===== src/rtl/audio_pkg.sv =====
// Shared types and constants for the audio sample source.
package audio_pkg;

  localparam int ADDR_W_DEF     = 23;
  localparam int BYTES_PER_WORD = 4;
  localparam int BYTE_IDX_W     = $clog2(BYTES_PER_WORD);
  localparam int SHIFT_W        = 3;

  typedef enum logic [2:0] {
    ST_IDLE,
    ST_REQUEST,
    ST_WAIT_DATA,
    ST_WAIT_TICK,
    ST_EMIT
  } state_e;

endpackage


===== src/rtl/vol_to_shift.sv =====
// Thermometer volume code to right-shift amount; the lowest set bit decides.
module vol_to_shift
  import audio_pkg::*;
(
  input  logic [7:0]         volume,
  output logic [SHIFT_W-1:0] shift,
  output logic               mute
);

  // Priority search from bit 0 upward; an all-zero code mutes the output.
  always_comb begin
    shift = '0;
    mute  = 1'b0;
    if (volume[0])                  shift = 3'd0;
    else if (volume[1])             shift = 3'd1;
    else if (volume[2])             shift = 3'd2;
    else if (volume[3])             shift = 3'd3;
    else if (volume[4])             shift = 3'd4;
    else if (volume[5])             shift = 3'd5;
    else if (volume[6] | volume[7]) shift = 3'd6;
    else                            mute  = 1'b1;
  end

endmodule


===== src/rtl/audio_sample_source.sv =====
// Streams signed 8-bit samples from 32-bit memory words to a consumer,
// one sample per (synchronised) sample_tick, scaled by a volume code.
module audio_sample_source
  import audio_pkg::*;
#(
  parameter int ADDR_W = ADDR_W_DEF
) (
  input  logic                     clk,
  input  logic                     reset,
  input  logic                     play,
  input  logic [ADDR_W-1:0]        start_addr,
  input  logic [ADDR_W-1:0]        end_addr,
  input  logic                     sample_tick,
  input  logic [7:0]               volume,
  output logic                     mem_read,
  output logic [ADDR_W-1:0]        mem_addr,
  input  logic                     mem_waitrequest,
  input  logic                     mem_readdatavalid,
  input  logic [31:0]              mem_readdata,
  output logic signed [7:0]        sample,
  output logic                     sample_start,
  input  logic                     consumer_finish,
  output logic                     busy,
  output logic                     done,
  output logic                     overrun
);

  localparam logic [BYTE_IDX_W-1:0] LAST_BYTE = BYTE_IDX_W'(BYTES_PER_WORD - 1);

  state_e                  state_q, state_d;
  logic [ADDR_W-1:0]       addr_q, addr_d;
  logic [ADDR_W-1:0]       end_q, end_d;
  logic [31:0]             word_q, word_d;
  logic [BYTE_IDX_W-1:0]   byte_idx_q, byte_idx_d;
  logic signed [7:0]       sample_q, sample_d;
  logic                    sample_start_q, sample_start_d;
  logic                    done_q, done_d;
  logic                    overrun_q, overrun_d;
  logic                    pend_q, pend_d;
  logic                    abort_q, abort_d;
  logic                    play_q, play_d;
  logic [2:0]              tick_sync_q, tick_sync_d;

  logic                    play_rise;
  logic                    tick_edge;
  logic signed [7:0]       cur_byte;
  logic [SHIFT_W-1:0]      vol_shift;
  logic                    vol_mute;

  vol_to_shift u_vol (
    .volume (volume),
    .shift  (vol_shift),
    .mute   (vol_mute)
  );

  // Arithmetic right shift keeps the sign; mute forces silence.
  function automatic logic signed [7:0] scale_sample(input logic signed [7:0] s,
                                                     input logic [SHIFT_W-1:0] sh,
                                                     input logic mute);
    if (mute) return 8'sd0;
    return s >>> sh;
  endfunction

  assign play_rise    = play & ~play_q;
  // Bits [1:0] are the two-flop synchroniser, bit 2 holds the previous value.
  assign tick_edge    = tick_sync_q[1] & ~tick_sync_q[2];
  assign mem_read     = (state_q == ST_REQUEST);
  assign mem_addr     = addr_q;
  assign busy         = (state_q != ST_IDLE);
  assign sample       = sample_q;
  assign sample_start = sample_start_q;
  assign done         = done_q;
  assign overrun      = overrun_q;

  // Select the byte due for playback; byte 0 goes out first.
  always_comb begin
    cur_byte = '0;
    case (byte_idx_q)
      2'd0:    cur_byte = word_q[7:0];
      2'd1:    cur_byte = word_q[15:8];
      2'd2:    cur_byte = word_q[23:16];
      default: cur_byte = word_q[31:24];
    endcase
  end

  // Next-state logic for the playback controller and tick bookkeeping.
  always_comb begin
    state_d        = state_q;
    addr_d         = addr_q;
    end_d          = end_q;
    word_d         = word_q;
    byte_idx_d     = byte_idx_q;
    sample_d       = sample_q;
    sample_start_d = 1'b0;
    done_d         = 1'b0;
    overrun_d      = overrun_q;
    abort_d        = abort_q;
    pend_d         = pend_q;
    play_d         = play;
    tick_sync_d    = {tick_sync_q[1:0], sample_tick};

    // Ticks only count while a playback is active. A fresh edge in the
    // EMIT cycle re-arms the flag instead of being lost or flagged as overrun.
    if (state_q == ST_IDLE) begin
      pend_d = 1'b0;
    end else begin
      if (state_q == ST_EMIT) pend_d = 1'b0;
      if (tick_edge) begin
        if (pend_q && (state_q != ST_EMIT)) overrun_d = 1'b1;
        pend_d = 1'b1;
      end
    end

    case (state_q)
      ST_IDLE: begin
        abort_d = 1'b0;
        if (play_rise) begin
          overrun_d = 1'b0;
          end_d     = end_addr;
          addr_d    = start_addr;
          if (start_addr > end_addr) begin
            done_d = 1'b1;
          end else begin
            byte_idx_d = '0;
            state_d    = ST_REQUEST;
          end
        end
      end
      ST_REQUEST: begin
        // A read may not be withdrawn once issued; abort is remembered instead.
        if (!play) abort_d = 1'b1;
        if (!mem_waitrequest) state_d = ST_WAIT_DATA;
      end
      ST_WAIT_DATA: begin
        if (!play) abort_d = 1'b1;
        if (mem_readdatavalid) begin
          if (abort_q || !play) begin
            state_d = ST_IDLE;
          end else begin
            word_d     = mem_readdata;
            byte_idx_d = '0;
            state_d    = ST_WAIT_TICK;
          end
        end
      end
      ST_WAIT_TICK: begin
        if (!play)                            state_d = ST_IDLE;
        else if (pend_q && consumer_finish)   state_d = ST_EMIT;
      end
      ST_EMIT: begin
        if (!play) begin
          state_d = ST_IDLE;
        end else begin
          sample_d       = scale_sample(cur_byte, vol_shift, vol_mute);
          sample_start_d = 1'b1;
          if (byte_idx_q != LAST_BYTE) begin
            byte_idx_d = byte_idx_q + 1'b1;
            state_d    = ST_WAIT_TICK;
          end else if (addr_q != end_q) begin
            // Compared before incrementing, so an all-ones end address never wraps.
            addr_d  = addr_q + 1'b1;
            state_d = ST_REQUEST;
          end else begin
            done_d  = 1'b1;
            state_d = ST_IDLE;
          end
        end
      end
      default: state_d = ST_IDLE;
    endcase
  end

  // Control and output registers, cleared asynchronously.
  always_ff @(posedge clk or posedge reset) begin
    if (reset) begin
      state_q        <= ST_IDLE;
      addr_q         <= '0;
      byte_idx_q     <= '0;
      sample_q       <= '0;
      sample_start_q <= 1'b0;
      done_q         <= 1'b0;
      overrun_q      <= 1'b0;
      pend_q         <= 1'b0;
      abort_q        <= 1'b0;
      play_q         <= 1'b0;
      tick_sync_q    <= '0;
    end else begin
      state_q        <= state_d;
      addr_q         <= addr_d;
      byte_idx_q     <= byte_idx_d;
      sample_q       <= sample_d;
      sample_start_q <= sample_start_d;
      done_q         <= done_d;
      overrun_q      <= overrun_d;
      pend_q         <= pend_d;
      abort_q        <= abort_d;
      play_q         <= play_d;
      tick_sync_q    <= tick_sync_d;
    end
  end

  // Data holding registers; always written before use, so no reset.
  always_ff @(posedge clk) begin
    word_q <= word_d;
    end_q  <= end_d;
  end

endmodule


===== config.mk =====
export PLATFORM = ihp-sg13g2
export DESIGN_NAME = audio_sample_source
export DESIGN_NICKNAME = d
export VERILOG_FILES = /design/src/rtl/audio_pkg.sv /design/src/rtl/vol_to_shift.sv /design/src/rtl/audio_sample_source.sv
export SDC_FILE = /design/constraint.sdc
export NUM_CORES = 1
export LEC_CHECK = 0
export BUFFER_PORTS_ARGS = -buffer_cell sg13g2_buf_1
export CAP_MARGIN = 15
export CORE_MARGIN = 24
export CORE_UTILIZATION = 40
export CTS_BUF_LIST = sg13g2_buf_4 sg13g2_buf_8
export DETAILED_ROUTE_END_ITERATION = 6
export PLACE_DENSITY = 0.67
export SYNTH_ARGS = -nofsm -noshare
export SYNTH_HDL_FRONTEND = slang
export SYNTH_SLANG_ARGS = --single-unit

===== constraint.sdc =====
create_clock -name clk -period 2.2 [get_ports clk]
set_input_delay 0.11 -clock clk [delete_from_list [all_inputs] [get_ports clk]]
set_output_delay 0.11 -clock clk [all_outputs]
set_load 0.02 [all_outputs]

==> run metrics, run 1 <==
outcome=finished, violations left; failing checks=fanout limit; unrepaired setup endpoints after global routing=no; minimum clock period=1.89 ns; power density over the cells=550 nW/um^2; via total after detailed routing=4,894; biggest area contributors in the synthesized netlist=sg13g2_dfrbpq_1, sg13g2_mux2_1, sg13g2_o21ai_1, sg13g2_a21oi_1, sg13g2_nand2_1; amount of wire on Metal4 after detailed routing=546 microns; Buffers on Ports=128; Yosys warning total=1; arrival time at the worst endpoint=1.99 ns; final worst-path cycle share=0.859; Residual DRC=0; fraction of layout instances using a drive strength above 1=0.0255; wire length on Metal2=12,000 microns; post-DR vias/cell=5.95; Top Metal Used=Metal5; # H-tree levels=4; TritonCTS buffer count=17; clock tree from TritonCTS=done; storage element area=4900 sq um; antenna diode count=0; WS Path Type=reg -> reg; actual slew at the worst max-slew pin=0.371 ns; Worst Path Max Fanout=7; number of max-fanout violations in the final report=1; mean post-synth cell area=17.1 sq um; setup_tns=0 ns; die width=208 microns; nature of the critical path startpoint=register; DR pass1 iterations=4; relative slew slack=0.852; signed area change from the synthesized netlist to the final layout=18.2%; Clock Sink Count=100; Fin Clk Skew=0.00423 ns; leakage=842 nW; Clk Tree Root Cell=sg13g2_buf_8; Critical Path Sink Type=register; kind of path behind the tightest hold check=in -> reg; clock insertion delay at the later pin of the skew report=0.23 ns; Routed Antenna Nets=0; worst-case vdd ir drop=7.37 mV; Final Max Slew Viols=0; Multi-input gate area=4800 sq um; maxcap violations=0; count of state elements after synthesis=100; GR Overflow Total=0; drt total wl=22,900 microns; Cell variety after synth=34; clock transition at the register clock pins on the worst setup and hold paths after CTS=0.03 ns; starting density of the core=0.413; amount of wire on Metal3 after detailed routing=10,300 microns; core region area=24,700 sq um; required time at the worst-slack endpoint=2.30 ns; timing-limited maximum frequency=0.529 GHz; number of global-route vias before repair=5,050; cell type contributing the most total cell area after synthesis=sg13g2_dfrbpq_1; Setup Buffers After CTS=0; weighted congestion at the end of routability-driven global placement=0.529; I/O pin cnt=129; CTS max path bufs=2; count of endpoints failing hold in the final timing report=0; wire length of the first global-routing pass=35,000 microns; number of violations reported at the end of detailed-routing iteration 0=257; proportion of netlist area held by the largest area contributor=0.480; Fin Hold WS=0.0384 ns; gate count of the mapped netlist=598; number of nets at the end of the flow=906; number of antenna violations at the first check in global routing=0; gr usage total=0.0720; sequential-to-total area share from yosys stat=0.480; n_taps=0; Fillers=1,473; synthesized cell area=10,200 sq um; standard-cell row count=41; vertical die dimension=208 microns; Die Footprint=43,100 sq um; number of failing setup endpoints in the final timing report=0; sum of net half-perimeters after detailed placement=19,000 microns; maximum number of pins on one net before global-route repair=17; detail-routed net length per standard cell=27.8 microns
-- synth_stat cells --
library cell and instances:
sg13g2_nor2_1 26, sg13g2_and4_1 1, sg13g2_dfrbpq_1 100, sg13g2_nor4_1 9, sg13g2_nor3_2 1, sg13g2_or3_1 1
sg13g2_a21o_1 6, sg13g2_and3_1 4, sg13g2_inv_1 40, sg13g2_or2_1 4, sg13g2_nand3_1 15, sg13g2_buf_2 2
sg13g2_nor3_1 10, sg13g2_buf_8 1, sg13g2_nor2b_1 9, sg13g2_nand2b_1 20, sg13g2_mux4_1 8, sg13g2_nand3b_1 1
sg13g2_or4_1 1, sg13g2_nand2_2 1, sg13g2_a21oi_1 45, sg13g2_mux2_1 53, sg13g2_buf_1 27, sg13g2_nand4_1 8
sg13g2_and2_1 12, sg13g2_nand2_1 52, sg13g2_tiehi 1, sg13g2_o21ai_1 72, sg13g2_xor2_1 10, sg13g2_a22oi_1 20
sg13g2_and4_2 2, sg13g2_buf_4 3, sg13g2_a221oi_1 10, sg13g2_xnor2_1 23
-- sequential cells by signal, summed over array words and instances (netlist names) --
register and count:
sample 8, sample_start 1, mem_addr 23, done 1, abort_q 1, word_q 32
end_q 23, overrun 1, byte_idx_q 2, tick_sync_q 3, play_q 1, pend_q 1
state_q 3
-- through the flow --
stage	power, mW	instance area, sq um	instances	setup WS (ns)	util
after detailed placement	5.61	11600	793	0.336	0.469
after global routing	6.98	12100	823	0.161	0.488
after CTS	6.67	12100	823	0.324	0.488
after global placement	5.55	11600	793	0.395	0.469
after floorplan	5.03	10600	652	0.475	-
final	6.63	12100	823	0.310	0.488
-- kinds of logic (layout without fill, tap and decap cells) --
logic type | Yosys count | in the layout | synth area share
other cells | 1 | 55 | 0.000711
buf+inv | 73 | 244 | 0.0489
compound gates | 153 | 153 | 0.147
simple gates | 177 | 177 | 0.152
flops | 100 | 100 | 0.480
xor+xnor | 33 | 33 | 0.0470
mux | 61 | 61 | 0.124
-- timing repair --
item / 4_1_cts / 5_1_grt
endpoints found under the hold margin: 1 / 0
resized for setup: 0 / 0
hold buffers: 1 / 0
-- critical path: stages (launching register included) --
cell and delay [ns]:
sg13g2_dfrbpq_1 0.24, sg13g2_and3_1 0.22, sg13g2_nand4_1 0.28, sg13g2_nor3_2 0.26, sg13g2_and4_2 0.27, sg13g2_and4_2 0.23, sg13g2_nand4_1 0.13, sg13g2_o21ai_1 0.06
sg13g2_a21oi_1 0.07
-- report_power, final --
| part | switching (mW) | total [mW] | internal, mW |
|---|---|---|---|
| registers | 0.396 | 3.88 | 3.48 |
| clock network | 0.457 | 1.04 | 0.580 |
| logic | 0.912 | 1.71 | 0.802 |
| total | 1.77 | 6.63 | 4.86 |
-- path summary, 6_finish.rpt --
kind / to / depth (start not counted) / slack (ns) / start
setup / recovery: mem_addr[22] / 8 / 0.31 / mem_addr[0]
hold / removal: state_q[1] / 2 / 0.04 / mem_waitrequest
setup reg to reg: mem_addr[22] / 8 / 0.31 / mem_addr[0]
hold reg to reg: tick_sync_q[1] / 0 / 0.20 / tick_sync_q[0]
max in group asynchronous: mem_addr[5] / 4 / 1.38 / reset
min in group asynchronous: mem_addr[16] / 2 / 0.26 / reset
-- metal layers --
layer / track usage / vias to the layer above
Metal1: - / 2570
Metal2: 0.180 / 2236
Metal3: 0.113 / 86
Metal4: 0.00144 / 2
Metal5: 0 / -
-- final cells by class --
type,count,share of cell area
Sequential cell,100,0.406
Timing Repair Buffer,175,0.106
Tie cell,55,0.0331
Clock inverter,12,0.00542
Multi-Input combinational cell,424,0.398
Inverter,40,0.0181
Clock buffer,17,0.0333
-- cell usage in the layout, fill, tap and decap left out --
master                count
sg13g2_nand4_1            8
sg13g2_a22oi_1           20
sg13g2_inv_1             52
sg13g2_dfrbpq_1         100
sg13g2_nand2b_1          20
sg13g2_a21oi_1           45
sg13g2_and2_1            12
sg13g2_tiehi             55
sg13g2_mux4_1             8
sg13g2_xnor2_1           23
sg13g2_mux2_1            53
sg13g2_or3_1              1
sg13g2_nand3_1           15
sg13g2_buf_1            174
sg13g2_and4_2             2
sg13g2_and3_1             4
sg13g2_and4_1             1
sg13g2_or4_1              1
sg13g2_xor2_1            10
sg13g2_nor3_1            10
sg13g2_nor2b_1            9
sg13g2_nand3b_1           1
sg13g2_nor3_2             1
sg13g2_nand2_1           52
sg13g2_dlygate4sd3_1      1
sg13g2_or2_1              4
sg13g2_a221oi_1          10
sg13g2_nand2_2            1
sg13g2_nor4_1             9
sg13g2_a21o_1             6
sg13g2_buf_8             17
sg13g2_o21ai_1           72
sg13g2_nor2_1            26
No activity file was read; power rests on OpenSTA's default activity.
==> inputs of run 2 (changes only) <==
--- a/config.mk
+++ b/config.mk
@@ -7,7 +7,7 @@
 export LEC_CHECK = 0
 export BUFFER_PORTS_ARGS = -buffer_cell sg13g2_buf_1
 export CAP_MARGIN = 15
-export CORE_MARGIN = 24
+export CORE_MARGIN = 25
 export CORE_UTILIZATION = 40
 export CTS_BUF_LIST = sg13g2_buf_4 sg13g2_buf_8
 export DETAILED_ROUTE_END_ITERATION = 6
==> constraint.sdc (replaced) <==
create_clock -name clk -period 2.2 [get_ports clk]
set_input_delay 0.11 -clock clk [delete_from_list [all_inputs] [get_ports clk]]
set_output_delay 0.11 -clock clk [all_outputs]
set_load 0.1 [all_outputs]
==> run metrics, run 2 (synthesis gave the netlist of run 1 again) <==
wire length of the first global-routing pass=35,300 microns; minimum clock period=1.94 ns; unrepaired setup endpoints after global routing=no; kind of path behind the tightest hold check=in -> reg; standard-cell row count=41; clock insertion delay at the later pin of the skew report=0.23 ns; # H-tree levels=4; count of endpoints failing hold in the final timing report=0; antenna diode count=0; TritonCTS buffer count=17; Fin Hold WS=0.0427 ns; Final Max Slew Viols=0; n_taps=0; Residual DRC=0; drt total wl=23,000 microns; required time at the worst-slack endpoint=2.30 ns; weighted congestion at the end of routability-driven global placement=0.558; outcome=finished, violations left; final worst-path cycle share=0.882; number of global-route vias before repair=5,140; power density over the cells=611 nW/um^2; leakage=844 nW; number of flip-flops in the largest register=32; Top reg by flops=word_q; Worst Path Max Fanout=7; number of failing setup endpoints in the final timing report=0; die width=210 microns; Clk Tree Root Cell=sg13g2_buf_8; clock transition at the register clock pins on the worst setup and hold paths after CTS=0.03 ns; CTS max path bufs=2; CTS resizes=0; actual slew at the worst max-slew pin=0.465 ns; maxcap violations=0; arrival time at the worst endpoint=2.04 ns; maximum number of pins on one net before global-route repair=17; sum of net half-perimeters after detailed placement=19,100 microns; number of antenna violations at the first check in global routing=0; I/O pin cnt=129; Clock Sink Count=100; post-DR vias/cell=6.02; Buffers on Ports=128; number of max-fanout violations in the final report=1; nature of the critical path startpoint=register; Routed Antenna Nets=0; commonest non-fill, non-tap cells in the layout=sg13g2_buf_1, sg13g2_dfrbpq_1, sg13g2_o21ai_1; signed area change from the synthesized netlist to the final layout=17.8%; clock tree from TritonCTS=done; core region area=24,600 sq um; relative slew slack=0.815; gr usage total=0.0697; most common library cell in the layout ignoring fill and taps=sg13g2_buf_1; detail-routed net length per standard cell=28.1 microns; number of violations reported at the end of detailed-routing iteration 0=292; WS Path Type=reg -> reg; fraction of layout instances using a drive strength above 1=0.0269; setup_tns=0 ns; Die Footprint=44,000 sq um; starting density of the core=0.414; vertical die dimension=210 microns; Placement Cell Area=11,500 sq um; number of nets at the end of the flow=900; area of all placed cells without fillers=12,000 sq um; timing-limited maximum frequency=0.515 GHz; Fillers=1,445; DR pass1 iterations=4; worst-case vdd ir drop=14.0 mV; failing checks=fanout limit; GR Overflow Total=0; Critical Path Sink Type=register; via total after detailed routing=4,916; Fin Clk Skew=0.00327 ns
-- run 2: cell count changes in the layout (fill, tap and decap cells not counted) --
cell          before  now
sg13g2_buf_1     174  167
sg13g2_buf_4       0    1
-- run 2: power by group --
group	switching (mW)	internal, mW	total [mW]
logic	1.63	0.799	2.43
registers	0.397	3.48	3.88
clock network	0.454	0.580	1.03
total	2.48	4.86	7.34
-- run 2: what timing repair did --
action | CTS | global route
setup buffers | 0 | 0
hold endpoints to repair | 1 | 0
hold buffers | 1 | 0
-- run 2: metrics by stage --
| step | total power [mW] | util | setup slack, ns | std cells |
|---|---|---|---|---|
| final | 7.34 | 0.488 | 0.259 | 817 |
| after global routing | 7.69 | 0.488 | 0.109 | 817 |
| after CTS | 7.40 | 0.488 | 0.282 | 817 |
| after detailed placement | 6.34 | 0.469 | 0.298 | 787 |
| after global placement | 6.27 | 0.469 | 0.391 | 787 |
| after floorplan | 5.76 | - | 0.161 | 652 |
-- run 2: final timing paths --
path                            cells past startpoint  slack, ns        endpoint            start
worst max-delay path                                8       0.26    mem_addr[22]      mem_addr[0]
worst min-delay path                                2       0.04      state_q[1]  mem_waitrequest
worst max register to register                      8       0.26    mem_addr[22]      mem_addr[0]
worst min register to register                      0       0.20  tick_sync_q[1]   tick_sync_q[0]
max in group asynchronous                           4       1.41     mem_addr[0]            reset
min in group asynchronous                           2       0.24    mem_addr[17]            reset
-- run 2: metal layers --
metal   track usage  vias up  wire, microns
Metal1            -     2563              -
Metal2        0.166     2237          11800
Metal3        0.116      116          10600
Metal4      0.00265        0            549
Metal5            0        -              0
-- run 2: area by class of cell --
type | count | area [sq um] | area share
Clock buffer | 17 | 401 | 0.0334
Clock inverter | 12 | 65.3 | 0.00543
Inverter | 40 | 218 | 0.0181
Multi-Input combinational cell | 424 | 4800 | 0.399
Sequential cell | 100 | 4900 | 0.407
Tie cell | 55 | 399 | 0.0332
Timing Repair Buffer | 169 | 1240 | 0.103
-- run 2: critical path, cell delays in order (launching register included) --
cell             delay (ns)
sg13g2_dfrbpq_1        0.24
sg13g2_and3_1          0.22
sg13g2_nand4_1         0.28
sg13g2_nor3_2          0.26
sg13g2_and4_2          0.27
sg13g2_and4_2          0.23
sg13g2_nand4_1         0.16
sg13g2_o21ai_1         0.07
sg13g2_a21oi_1         0.08
